$ cat src/rtl/ps2_pkg.sv
// Shared PS/2 definitions: transmitter state codes, parity helper and the
// command/response bytes used by both the host transmitter and the receiver.
package ps2_pkg;

  typedef enum logic [2:0] {
    TX_IDLE    = 3'd0,
    TX_INHIBIT = 3'd1,
    TX_REQ     = 3'd2,
    TX_SEND    = 3'd3,
    TX_ACK     = 3'd4,
    TX_RELEASE = 3'd5
  } ps2_tx_state_e;

  localparam logic [7:0] CMD_SET_LEDS = 8'hED;
  localparam logic [7:0] CMD_ECHO     = 8'hEE;
  localparam logic [7:0] CMD_RESET    = 8'hFF;
  localparam logic [7:0] ACK_BYTE     = 8'hFA;

  // PS/2 uses odd parity: the parity bit makes the total count of ones odd.
  function automatic logic odd_parity(input logic [7:0] b);
    return ~^b;
  endfunction

endpackage

$ cat src/rtl/ps2_line_sync.sv
// Two-flop synchronizer for one PS/2 line with a registered falling-edge pulse.
// Flops reset to 1 so an idle (pulled-up) line never produces a spurious edge.
module ps2_line_sync (
  input  logic clk,
  input  logic rst,
  input  logic line,
  output logic level,
  output logic fall
);

  logic meta;
  logic sync_q;
  logic prev;

  always_ff @(posedge clk or posedge rst) begin
    if (rst) begin
      meta   <= 1'b1;
      sync_q <= 1'b1;
      prev   <= 1'b1;
      fall   <= 1'b0;
    end else begin
      meta   <= line;
      sync_q <= meta;
      prev   <= sync_q;
      fall   <= prev & ~sync_q;
    end
  end

  assign level = sync_q;

endmodule

$ cat src/rtl/ps2_host_tx.sv
// Host-to-device PS/2 transmitter: inhibits the bus, requests to send, shifts a
// command byte out on device clock edges, checks the ACK and reports the result.
module ps2_host_tx
  import ps2_pkg::*;
#(
  parameter int INHIBIT_CYCLES = 5000,
  parameter int TIMEOUT_CYCLES = 750000
) (
  input  logic       clk,
  input  logic       rst,
  input  logic [7:0] tx_data,
  input  logic       tx_start,
  output logic       tx_busy,
  output logic       tx_done,
  output logic       tx_err,
  input  logic       PS2_clk,
  input  logic       PS2_dat,
  output logic       ps2_clk_oe,
  output logic       ps2_dat_oe
);

  localparam int INH_W = $clog2(INHIBIT_CYCLES + 1);
  localparam int TO_W  = $clog2(TIMEOUT_CYCLES + 1);

  localparam logic [INH_W-1:0] INH_LAST = INH_W'(INHIBIT_CYCLES - 1);
  localparam logic [INH_W-1:0] INH_DAT  = INH_W'(INHIBIT_CYCLES - 2);
  localparam logic [TO_W-1:0]  TO_LAST  = TO_W'(TIMEOUT_CYCLES - 1);
  localparam logic [TO_W-1:0]  TO_SAT   = TO_W'(TIMEOUT_CYCLES);

  localparam logic [2:0] S_IDLE    = 3'(TX_IDLE);
  localparam logic [2:0] S_INHIBIT = 3'(TX_INHIBIT);
  localparam logic [2:0] S_REQ     = 3'(TX_REQ);
  localparam logic [2:0] S_SEND    = 3'(TX_SEND);
  localparam logic [2:0] S_ACK     = 3'(TX_ACK);
  localparam logic [2:0] S_RELEASE = 3'(TX_RELEASE);

  logic [2:0]       state;
  logic [7:0]       data_q;
  logic             parity_q;
  logic [3:0]       bit_cnt;
  logic [INH_W-1:0] inh_cnt;
  logic [TO_W-1:0]  to_cnt;
  logic             clk_oe_q;
  logic             dat_oe_q;
  logic             done_q;
  logic             err_q;

  logic clk_level;
  logic clk_fall;
  logic dat_level;
  logic dat_fall_unused;
  logic timed_out;
  logic waiting_device;

  ps2_line_sync u_clk_sync (
    .clk   (clk),
    .rst   (rst),
    .line  (PS2_clk),
    .level (clk_level),
    .fall  (clk_fall)
  );

  ps2_line_sync u_dat_sync (
    .clk   (clk),
    .rst   (rst),
    .line  (PS2_dat),
    .level (dat_level),
    .fall  (dat_fall_unused)
  );

  // The timeout window covers everything after the clock line is released.
  assign waiting_device = (state == S_REQ) || (state == S_SEND) ||
                          (state == S_ACK) || (state == S_RELEASE);
  assign timed_out      = waiting_device && (to_cnt == TO_LAST);

  always_ff @(posedge clk or posedge rst) begin
    if (rst) begin
      state    <= S_IDLE;
      data_q   <= '0;
      parity_q <= 1'b0;
      bit_cnt  <= '0;
      inh_cnt  <= '0;
      to_cnt   <= '0;
      clk_oe_q <= 1'b0;
      dat_oe_q <= 1'b0;
      done_q   <= 1'b0;
      err_q    <= 1'b0;
    end else begin
      done_q <= 1'b0;
      err_q  <= 1'b0;

      if (waiting_device && !timed_out && (to_cnt != TO_SAT)) begin
        to_cnt <= to_cnt + 1'b1;
      end

      case (state)
        S_IDLE: begin
          if (tx_start) begin
            data_q   <= tx_data;
            parity_q <= odd_parity(tx_data);
            inh_cnt  <= '0;
            bit_cnt  <= '0;
            clk_oe_q <= 1'b1;
            dat_oe_q <= (INHIBIT_CYCLES == 1);
            state    <= S_INHIBIT;
          end
        end

        // Start bit is asserted in the last inhibit cycle so data is already
        // low at the moment the clock line is let go.
        S_INHIBIT: begin
          if (inh_cnt == INH_LAST) begin
            clk_oe_q <= 1'b0;
            dat_oe_q <= 1'b1;
            to_cnt   <= '0;
            state    <= S_REQ;
          end else begin
            inh_cnt <= inh_cnt + 1'b1;
            if (inh_cnt == INH_DAT) begin
              dat_oe_q <= 1'b1;
            end
          end
        end

        S_REQ: begin
          if (timed_out) begin
            clk_oe_q <= 1'b0;
            dat_oe_q <= 1'b0;
            err_q    <= 1'b1;
            state    <= S_IDLE;
          end else if (clk_fall) begin
            dat_oe_q <= ~data_q[0];
            bit_cnt  <= 4'd1;
            state    <= S_SEND;
          end
        end

        // bit_cnt holds the number of falling edges already consumed.
        S_SEND: begin
          if (timed_out) begin
            clk_oe_q <= 1'b0;
            dat_oe_q <= 1'b0;
            err_q    <= 1'b1;
            state    <= S_IDLE;
          end else if (clk_fall) begin
            if (bit_cnt == 4'd8) begin
              dat_oe_q <= ~parity_q;
            end else if (bit_cnt == 4'd9) begin
              dat_oe_q <= 1'b0;
              state    <= S_ACK;
            end else begin
              dat_oe_q <= ~data_q[bit_cnt[2:0]];
            end
            bit_cnt <= bit_cnt + 4'd1;
          end
        end

        // An ACK edge takes precedence over a coincident timeout.
        S_ACK: begin
          if (clk_fall) begin
            if (!dat_level) begin
              state <= S_RELEASE;
            end else begin
              err_q <= 1'b1;
              state <= S_IDLE;
            end
          end else if (timed_out) begin
            clk_oe_q <= 1'b0;
            dat_oe_q <= 1'b0;
            err_q    <= 1'b1;
            state    <= S_IDLE;
          end
        end

        S_RELEASE: begin
          if (timed_out) begin
            clk_oe_q <= 1'b0;
            dat_oe_q <= 1'b0;
            err_q    <= 1'b1;
            state    <= S_IDLE;
          end else if (clk_level && dat_level) begin
            done_q <= 1'b1;
            state  <= S_IDLE;
          end
        end

        default: begin
          clk_oe_q <= 1'b0;
          dat_oe_q <= 1'b0;
          state    <= S_IDLE;
        end
      endcase
    end
  end

  assign tx_busy    = (state != S_IDLE);
  assign tx_done    = done_q;
  assign tx_err     = err_q;
  assign ps2_clk_oe = clk_oe_q;
  assign ps2_dat_oe = dat_oe_q;

endmodule

$ cat config.mk
export PLATFORM = asap7
export DESIGN_NAME = ps2_host_tx
export DESIGN_NICKNAME = d
export VERILOG_FILES = /design/src/rtl/ps2_pkg.sv /design/src/rtl/ps2_line_sync.sv /design/src/rtl/ps2_host_tx.sv
export SDC_FILE = /design/constraint.sdc
export NUM_CORES = 1
export LEC_CHECK = 0
export BUFFER_PORTS_ARGS = -buffer_cell BUFx2_ASAP7_75t_R
export CAP_MARGIN = 20
export CORE_MARGIN = 1
export CORE_UTILIZATION = 60
export CORNER = BC
export CTS_CLUSTER_DIAMETER = 15
export DETAILED_ROUTE_END_ITERATION = 16
export PLACE_DENSITY = 0.81
export SLEW_MARGIN = 20
export SYNTH_ARGS = -nofsm -noshare
export SYNTH_HDL_FRONTEND = slang
export SYNTH_SLANG_ARGS = --single-unit
$ cat constraint.sdc
# times in ps, capacitances in fF
create_clock -name clk -period 740 [get_ports clk]
set_input_delay 148 -clock clk [delete_from_list [all_inputs] [get_ports clk]]
set_output_delay 148 -clock clk [all_outputs]
set_load 2 [all_outputs]
==> impl_metrics.json, run 1 <==
{
  "hold_viol_final": 0,
  "wl_um": 877,
  "drive_gt1_share_pct": 27.70,
  "cp_slowest_cell": "DFFASRHQNx1",
  "worstHoldPathCells": 1,
  "grt.busiest_layer": "M2",
  "ir_drop_mv": 3.209,
  "clk_latency_ps": 47,
  "coreArea_um2": 84.77,
  "syn_to_final_growth_pct": 12.05,
  "syn_area_per_cell_um2": 0.1408,
  "placedCellCount": 496,
  "drt-m2-wl_um": 316,
  "die_h_um": 11.27,
  "wl_per_cell_um": 1.713,
  "dp_hpwl_um": 644.4,
  "end_kind": "output pin",
  "holdPathEnd": "u_dat_sync.level$_DFF_PP1_",
  "setup_tns_ps": 0,
  "cts-root-buf": "BUFx2",
  "max_freq_ghz": 3.018,
  "path_class": "reg2out",
  "die_x_um": 11.27,
  "hold_buffers": 0,
  "clockBufferDepth": 2,
  "vias_per_cell": 6.990,
  "power-per-cell-area_mw_per_mm2": 8686,
  "cts_tree": "built",
  "grt_pass1_vias": 3340,
  "hp-start": "u_dat_sync.meta$_DFF_PP1_",
  "grt_use_m4_pct": 2.745,
  "antenna_cells": 0,
  "reg2reg_from": "state[0]$_DFFE_PP0P_",
  "gp_congestion": 0.5693,
  "wl_m4_um": 91,
  "grt_usage_pct": 9.037,
  "cap_viol_max_count": 0,
  "maxSlewHeadroom_pct": 37.26,
  "clock_skew_ps": 3.840,
  "synth_seq_cells": 59,
  "drt.antenna.violating_nets": 0,
  "mappedNetlistArea_um2": 51.53,
  "finalSetupViolCount": 0,
  "cp.buffers_inverters": 2,
  "ys_warn_count": 1,
  "grt_pass1_wl_mm": 1.484,
  "slowest_delay_ps": 67,
  "syn_inst": 366,
  "m3_length_um": 456,
  "num_vias": 3579,
  "outcome": "finished, final reports clean",
  "yosysTopAreaCell": "DFFASRHQNx1",
  "dr.pass1.iters": 4,
  "total_power_mw": 0.5015,
  "layout_setup_ws_ps": 408.7,
  "cts_setup_buffers": 0,
  "cp_max_fo": 9,
  "yosysSeqAreaShare_pct": 43.41,
  "cts.reportedPaths.clkPinSlew_ps": 25,
  "fin_nets": 452,
  "place_worst_setup_slack_ps": 397.0,
  "holdCritPathClass": "reg2reg",
  "cts_max_level": 3,
  "utilization_pct": 68.11,
  "synth_top_area_share_pct": 43.41,
  "cts_made_buffers": 9,
  "r2r-end": "inh_cnt[7]$_DFFE_PP0P_",
  "worstMarginPinSlew_ps": 200.8,
  "r2r_cells": 5,
  "start_util_pct": 60.78,
  "design.die.area_um2": 126.9,
  "maxSlewViolCount": 0,
  "instances_no_fill": 512,
  "grt_overflow": 0,
  "io_buffers": 17,
  "synth_ff_type": "DFFASRHQNx1",
  "drt-initial-drc-count": 51,
  "rows": 34,
  "cts_sinks": 59,
  "ff2ff_setup_slack_ps": 455,
  "crit_path_cell_trace": "AND3x1 -> INVx1 -> BUFx2",
  "nFillCells": 472,
  "cp.arrival_ps": 183,
  "ys_types": 41,
  "synthArstFlopShare_pct": 100.0,
  "fin_crit_ps": 331.3,
  "rsz0062_at_grt": "false",
  "io_pins": 18,
  "start_kind": "register",
  "crit_required_ps": 592,
  "finalCritPeriodShare_pct": 44.78,
  "cpLargestDelayFamily": "flip-flops",
  "grt_use_m3_pct": 18.66,
  "cts.repair.resized": 0,
  "power.leakage_nw": 27.87,
  "yosys-top-cells-area": "DFFASRHQNx1 43%, OA21x2 4.6%, AO21x1 4.2%",
  "drc_errors": 0,
  "grtUsagem2_pct": 20.67,
  "grt_max_degree": 60
}
[sequential cells by signal (all words and copies together) (netlist names), 3 cells and up]
| register | cells |
|---|---|
| bit_cnt | 4 |
| data_q | 8 |
| inh_cnt | 13 |
| state | 3 |
| to_cnt | 20 |
[power breakdown]
part	internal, mW	switching [mW]	total (mW)
Combinational	0.126	0.121	0.247
Sequential	0.134	0.0358	0.169
Clock	0.0356	0.0496	0.0852
[layout make-up]
cell class / count / area (um2) / area share (%)
clock inverters: 5 / 0.4228 / 0.7323
clock buffers: 11 / 1.064 / 1.843
inverters: 46 / 2.027 / 3.510
multi-input cells: 247 / 26.05 / 45.13
well taps: 68 / 1.983 / 3.434
repair buffers: 17 / 1.239 / 2.146
tie cells: 59 / 2.581 / 4.470
flip-flops and latches: 59 / 22.37 / 38.74
[layer usage]
metal	up-vias	part of all wire, %
M7	-	0
M6	0	0
M5	0	1.5
M4	13	10
M3	200	52
M2	1990	36
M1	1376	-
[logic make-up after synthesis]
kind of cell / after synthesis / synth area share (%)
flops: 59 / 43.41
simple gates: 137 / 25.30
compound gates: 99 / 21.82
other cells: 1 / 0.08489
xor+xnor: 11 / 3.452
buf+inv: 59 / 5.942
[stage by stage]
| step | hold slack (ps) | instance area, um2 |
|---|---|---|
| 2_1_floorplan | 30.83 | 54.06 |
| 3_3_place_gp | 31.06 | 56.25 |
| 3_5_place_dp | 31.59 | 56.25 |
| 4_1_cts | 29.40 | 57.74 |
| 5_1_grt | 30.69 | 57.74 |
| 6_report | 29.31 | 57.74 |
[cell usage in the layout, fill, tap and decap left out, types with 3 or more instances in the layout]
| master | synthesis | final |
|---|---|---|
| OA21x2 | 23 | 23 |
| AND2x2 | 15 | 15 |
| OA211x2 | 14 | 14 |
| OR3x1 | 18 | 18 |
| AO21x1 | 25 | 25 |
| OAI21x1 | 18 | 18 |
| BUFx2 | 11 | 26 |
| NOR2x1 | 14 | 14 |
| AND3x1 | 18 | 18 |
| OR4x1 | 12 | 12 |
| DFFASRHQNx1 | 59 | 59 |
| AO32x1 | 4 | 4 |
| INVx1 | 46 | 45 |
| OR5x1 | 3 | 3 |
| XNOR2x2 | 9 | 9 |
| AO31x2 | 4 | 4 |
| OR3x2 | 3 | 3 |
| OR2x2 | 9 | 9 |
| AND4x2 | 3 | 3 |
| AND5x1 | 5 | 5 |
| AOI21x1 | 4 | 4 |
| TIEHIx1 | 1 | 59 |
| AND4x1 | 7 | 7 |
| NAND2x1 | 21 | 21 |
[synthesized netlist by cell type (2+ instances only)]
cell          n
OR4x2         2
AND4x1        7
OR3x2         3
OR3x1        18
NAND2x1      21
AO32x1        4
DFFASRHQNx1  59
OR5x1         3
OAI21x1      18
OA21x2       23
OR4x1        12
OR2x2         9
BUFx2        11
AO21x1       25
AOI21x1       4
INVx1        46
AND5x1        5
OA211x2      14
AO31x2        4
OR3x4         2
AND2x2       15
NAND3x1       2
AND3x1       18
NOR2x1       14
XNOR2x2       9
AND4x2        3
[worst max-delay path by stage]
stage,startpoint,to,slack (ps),cells after the start
4_1_cts,state[0]$_DFFE_PP0P_,tx_busy,409,3
3_5_place_dp,tx_start,inh_cnt[7]$_DFFE_PP0P_,397,5
6_report,state[0]$_DFFE_PP0P_,tx_busy,409,3
5_1_grt,state[0]$_DFFE_PP0P_,tx_busy,400,3
3_3_place_gp,tx_start,inh_cnt[7]$_DFFE_PP0P_,401,5
2_1_floorplan,rst,u_clk_sync.level$_DFF_PP1_,431,1
Note: power is estimated with default switching activity, not from simulation.
==> run 2, diff against run 1 <==
==> constraint.sdc (replaced) <==
# times in ps, capacitances in fF
create_clock -name clk -period 305 [get_ports clk]
set_input_delay 61 -clock clk [delete_from_list [all_inputs] [get_ports clk]]
set_output_delay 61 -clock clk [all_outputs]
set_load 2 [all_outputs]
==> run 2 against run 1 <==
  * Sequential power grew 140%
  * Clock-buffer cell count grew 3
  * Routed wire length is 1.5% higher
  * Worst setup slack got worse by 370 ps
  * First-iteration DRC count is 140% higher
  * Clock power increased to 2.7 times the previous value
  * Clock skew about the same
  * Register-to-register slack lost 410 ps
  * Critical path depth grew 3
  * Power is 150% higher
  * Final area grew 0.96%
  * Sequential share of layout area down 0.37 points
  * Critical path type is now reg2reg
  * Largest cell class unchanged
==> impl_metrics.json, run 2 (same netlist as run 1, synthesis figures left out) <==
{
  "start_kind": "register",
  "wl_m4_um": 83,
  "grt_pass1_wl_mm": 1.477,
  "r2r_cells": 6,
  "antenna_cells": 0,
  "hold_buffers": 0,
  "worstHoldPathCells": 1,
  "m3_length_um": 454,
  "grt_max_degree": 34,
  "drive_gt1_share_pct": 28.19,
  "largest_reg_flops": 20,
  "finalSetupViolCount": 0,
  "ir_drop_mv": 6.960,
  "final_cell_mix": "59 x DFFASRHQNx1, 59 x TIEHIx1, 45 x INVx1, 27 x BUFx2, 25 x AO21x1",
  "fin_crit_ps": 263.6,
  "utilization_pct": 68.77,
  "start_util_pct": 60.78,
  "cts-root-buf": "BUFx2",
  "cp.arrival_ps": 297,
  "vias_per_cell": 7.014,
  "hp-start": "PS2_dat",
  "clock_skew_ps": 3.831,
  "cts_made_buffers": 9,
  "rsz0062_at_grt": "false",
  "reg2reg_from": "to_cnt[5]$_DFF_PP0_",
  "nFillCells": 444,
  "holdCritPathClass": "in2reg",
  "hold_viol_final": 0,
  "drt.antenna.violating_nets": 0,
  "finalCritPeriodShare_pct": 86.44,
  "cts_sinks": 59,
  "die_h_um": 11.27,
  "largestRegisters": "to_cnt x20, inh_cnt x13, data_q x8",
  "gp_congestion": 0.5697,
  "io_buffers": 17,
  "drt-initial-drc-count": 120,
  "maxSlewHeadroom_pct": 63.41,
  "power-per-cell-area_mw_per_mm2": 21400,
  "num_vias": 3612,
  "coreArea_um2": 84.77,
  "cts.repair.resized": 0,
  "cts_max_level": 3,
  "clk_latency_ps": 45,
  "ff_latch_area_um2": 22.37,
  "worstMarginPinSlew_ps": 117.1,
  "io_pins": 18,
  "setup_tns_ps": 0,
  "cp_max_fo": 8,
  "drt-m2-wl_um": 328,
  "outcome": "finished, final reports clean",
  "power.leakage_nw": 28.46,
  "grt_usage_pct": 9.072,
  "cap_viol_max_count": 0,
  "cts_setup_buffers": 0,
  "dp_hpwl_um": 663.6,
  "cts_tree": "built",
  "r2r-end": "to_cnt[19]$_DFF_PP0_",
  "placedCellCount": 499,
  "clockBufferDepth": 2,
  "grt_overflow": 0,
  "drc_errors": 0,
  "end_kind": "register",
  "multiInputGateArea_um2": 26.05,
  "total_power_mw": 1.247,
  "grt_pass1_vias": 3288,
  "max_freq_ghz": 3.793,
  "instances_no_fill": 515,
  "holdPathEnd": "u_dat_sync.meta$_DFF_PP1_",
  "cts.reportedPaths.clkPinSlew_ps": 24,
  "maxSlewViolCount": 0,
  "top_register": "to_cnt",
  "crit_required_ps": 338,
  "path_class": "reg2reg",
  "syn_to_final_growth_pct": 13.13,
  "die_x_um": 11.27,
  "dr.pass1.iters": 3,
  "ff2ff_setup_slack_ps": 41,
  "wl_per_cell_um": 1.728,
  "fin_nets": 455,
  "design.die.area_um2": 126.9,
  "wl_um": 890,
  "rows": 34
}
-- run 2: power breakdown --
part / internal [mW] / total, mW / switching, mW
clock network: 0.120 / 0.231 / 0.111
registers: 0.324 / 0.411 / 0.0868
logic: 0.308 / 0.606 / 0.298
total: 0.752 / 1.25 / 0.495
-- run 2: cell type report --
type,count,area share [%]
multi-input combinational,247,44.70
sequential,59,38.37
tie,59,4.427
inverter,46,3.477
tap,68,3.402
timing repair buffer,20,2.676
clock buffer,14,2.651
clock inverter,2,0.3002
-- run 2: per-stage QoR --
stage                     setup WS (ps)  hold WS (ps)  cell area (um2)
after floorplan                   60.35         30.83            54.06
after global placement            49.41         30.86            56.57
after detailed placement          46.34         31.22            56.57
after CTS                         43.32         11.11            58.29
after global routing              35.03         8.562            58.29
final                             41.37         11.62            58.29
-- run 2: worst max path at each step --
stage                     slack, ps  depth (start not counted)                 from                    to
after global placement           49                          6  to_cnt[5]$_DFF_PP0_  to_cnt[19]$_DFF_PP0_
after CTS                        43                          6  to_cnt[5]$_DFF_PP0_  to_cnt[19]$_DFF_PP0_
after detailed placement         46                          6  to_cnt[5]$_DFF_PP0_  to_cnt[19]$_DFF_PP0_
after floorplan                  60                          7  to_cnt[5]$_DFF_PP0_  to_cnt[19]$_DFF_PP0_
after global routing             35                          6  to_cnt[5]$_DFF_PP0_  to_cnt[19]$_DFF_PP0_
final                            41                          6  to_cnt[5]$_DFF_PP0_  to_cnt[19]$_DFF_PP0_
-- run 2: critical path, cell delays in order (launching register included) --
cell	delay (ps)
DFFASRHQNx1	59
OR3x4	42
OR4x1	35
OR5x1	37
OR3x1	40
OAI21x1	16
AND3x2	22
-- run 2: per-layer routing --
layer / part of all wire (%) / track usage (%)
M2: 37 / 20.68
M3: 51 / 18.26
M4: 9.3 / 2.422
M5: 2.6 / 3.217
M6: 0 / 0
M7: 0 / 0
==> run 3, diff against run 2 <==
--- a/config.mk
+++ b/config.mk
@@ -7,13 +7,11 @@
 export LEC_CHECK = 0
 export BUFFER_PORTS_ARGS = -buffer_cell BUFx2_ASAP7_75t_R
 export CAP_MARGIN = 20
-export CORE_MARGIN = 1
-export CORE_UTILIZATION = 60
+export CORE_UTILIZATION = 32
 export CORNER = BC
 export CTS_CLUSTER_DIAMETER = 15
 export DETAILED_ROUTE_END_ITERATION = 16
-export PLACE_DENSITY = 0.81
-export SLEW_MARGIN = 20
+export PLACE_DENSITY = 0.5
 export SYNTH_ARGS = -nofsm -noshare
 export SYNTH_HDL_FRONTEND = slang
 export SYNTH_SLANG_ARGS = --single-unit
==> run 3 against run 2 <==
  * First-iteration DRC count down 57%
  * Routed wire length up 12%
  * Clock power about the same
  * Clock-buffer cell count grew 1
  * Critical path type unchanged
  * Die area up 70%
  * Combinational power barely moved
  * Critical path depth is the same
  * Non-clock buffer count unchanged
  * Highest routed layer unchanged
  * Sequential share of layout area fell by 0.46 points
  * Cell count rose by 4.7%
  * Register-to-register slack about the same
==> impl_metrics.json, run 3 (same netlist as run 1, synthesis figures left out) <==
{
  "outcome": "finished, final reports clean",
  "gp_congestion": 0.5366,
  "hold_buffers": 0,
  "nFillCells": 796,
  "largestRegisters": "to_cnt x20, inh_cnt x13, data_q x8",
  "ir_drop_mv": 4.065,
  "cp.arrival_ps": 297,
  "cap_viol_max_count": 0,
  "syn_to_final_growth_pct": 14.52,
  "antenna_cells": 0,
  "m3_length_um": 495,
  "fin_crit_ps": 264.8,
  "dp_hpwl_um": 717.8,
  "wl_per_cell_um": 1.850,
  "drc_errors": 0,
  "grt_max_degree": 38,
  "coreArea_um2": 156.9,
  "vias_per_cell": 6.764,
  "io_buffers": 17,
  "worstMarginPinSlew_ps": 134.1,
  "finalSetupViolCount": 0,
  "power.leakage_nw": 28.45,
  "cts_sinks": 59,
  "cp_max_fo": 8,
  "rsz0062_at_grt": "false",
  "end_kind": "register",
  "grt_usage_pct": 6.019,
  "top_register": "to_cnt",
  "grt_pass1_vias": 3306,
  "fin_worst_hold_slack_ps": 13.05,
  "drt-m2-wl_um": 420,
  "crit_required_ps": 338,
  "power-per-cell-area_mw_per_mm2": 21260,
  "reg2reg_from": "to_cnt[5]$_DFF_PP0_",
  "cts_max_level": 3,
  "clk_latency_ps": 46,
  "die_x_um": 14.69,
  "wl_um": 997,
  "cts.repair.resized": 0,
  "dr.pass1.iters": 4,
  "cts_setup_buffers": 0,
  "design.die.area_um2": 215.8,
  "drt.antenna.violating_nets": 0,
  "cts-root-buf": "BUFx4",
  "grt_pass1_wl_mm": 1.637,
  "maxSlewHeadroom_pct": 58.10,
  "grt_overflow": 0,
  "fin_nets": 455,
  "wl_m4_um": 67,
  "clockBufferDepth": 2,
  "maxSlewViolCount": 0,
  "setup_tns_ps": 0,
  "rows": 46,
  "cts_made_buffers": 9,
  "holdCritPathClass": "in2reg",
  "path_class": "reg2reg",
  "cts_tree": "built",
  "finalCritPeriodShare_pct": 86.82,
  "hold_viol_final": 0,
  "io_pins": 18,
  "die_h_um": 14.69,
  "num_vias": 3646,
  "start_util_pct": 32.83,
  "start_kind": "register",
  "setup.worst_path.start": "to_cnt[5]$_DFF_PP0_",
  "largest_reg_flops": 20,
  "max_freq_ghz": 3.777,
  "final_cell_mix": "59 x DFFASRHQNx1, 59 x TIEHIx1, 45 x INVx1, 25 x AO21x1, 23 x OA21x2",
  "clock_skew_ps": 2.821,
  "drive_gt1_share_pct": 28.19,
  "cts.reportedPaths.clkPinSlew_ps": 14,
  "drt-initial-drc-count": 52,
  "hp-start": "PS2_clk"
}
==> run 3: cell count changes in the layout (fill, tap and decap cells not counted), sizes merged <==
cell	delta
INV	-1
BUF	+1
==> run 3: power by group <==
group          internal [mW]  leakage [nW]  switching, mW
Sequential             0.325          6.45         0.0866
Combinational          0.308          20.7          0.301
Clock                  0.128          1.32          0.106
==> run 3: metal layers <==
layer | track usage, % | up-vias | share of wire [%]
M7 | 0 | - | 0
M6 | 0 | 0 | 0
M5 | 1.280 | 0 | 1.5
M4 | 2.494 | 13 | 6.7
M3 | 11.71 | 153 | 50
M2 | 13.94 | 2097 | 42
M1 | - | 1383 | -
==> run 3: metrics by stage <==
stage	total power, mW	utilization [%]	area (um2)	worst slack (ps)	cells
after floorplan	0.9618	-	54.06	60.35	424
after global placement	1.022	36.49	57.27	47.23	523
after detailed placement	1.025	36.49	57.27	43.93	523
after CTS	1.262	37.60	59.01	40.56	539
after global routing	1.303	37.60	59.01	33.71	539
final	1.255	37.60	59.01	40.21	539
==> run 3: worst max-delay path: stages (launching register included) <==
cell and delay, ps:
DFFASRHQNx1 57, OR3x4 42, OR4x1 36, OR5x1 38, OR3x1 40, OAI21x1 16, AND3x2 22
==> run 3: worst paths after layout <==
path | depth (start not counted) | slack [ps] | end
worst min-delay path | 1 | 13 | u_clk_sync.meta$_DFF_PP1_
worst min register to register | 1 | 29 | u_clk_sync.level$_DFF_PP1_
min in group asynchronous | 2 | 40 | to_cnt[12]$_DFF_PP0_
max in group asynchronous | 2 | 202 | u_dat_sync.meta$_DFF_PP1_
worst max register to register | 6 | 40 | to_cnt[19]$_DFF_PP0_
worst max-delay path | 6 | 40 | to_cnt[19]$_DFF_PP0_
==> run 3: layout make-up <==
type / count / area (um2) / area share [%]
clock buffer: 15 / 1.662 / 2.817
inverter: 46 / 2.027 / 3.435
tap: 92 / 2.683 / 4.547
timing repair buffer: 20 / 1.560 / 2.644
clock inverter: 1 / 0.07290 / 0.1235
multi-input combinational: 247 / 26.05 / 44.16
sequential: 59 / 22.37 / 37.90
tie: 59 / 2.581 / 4.374
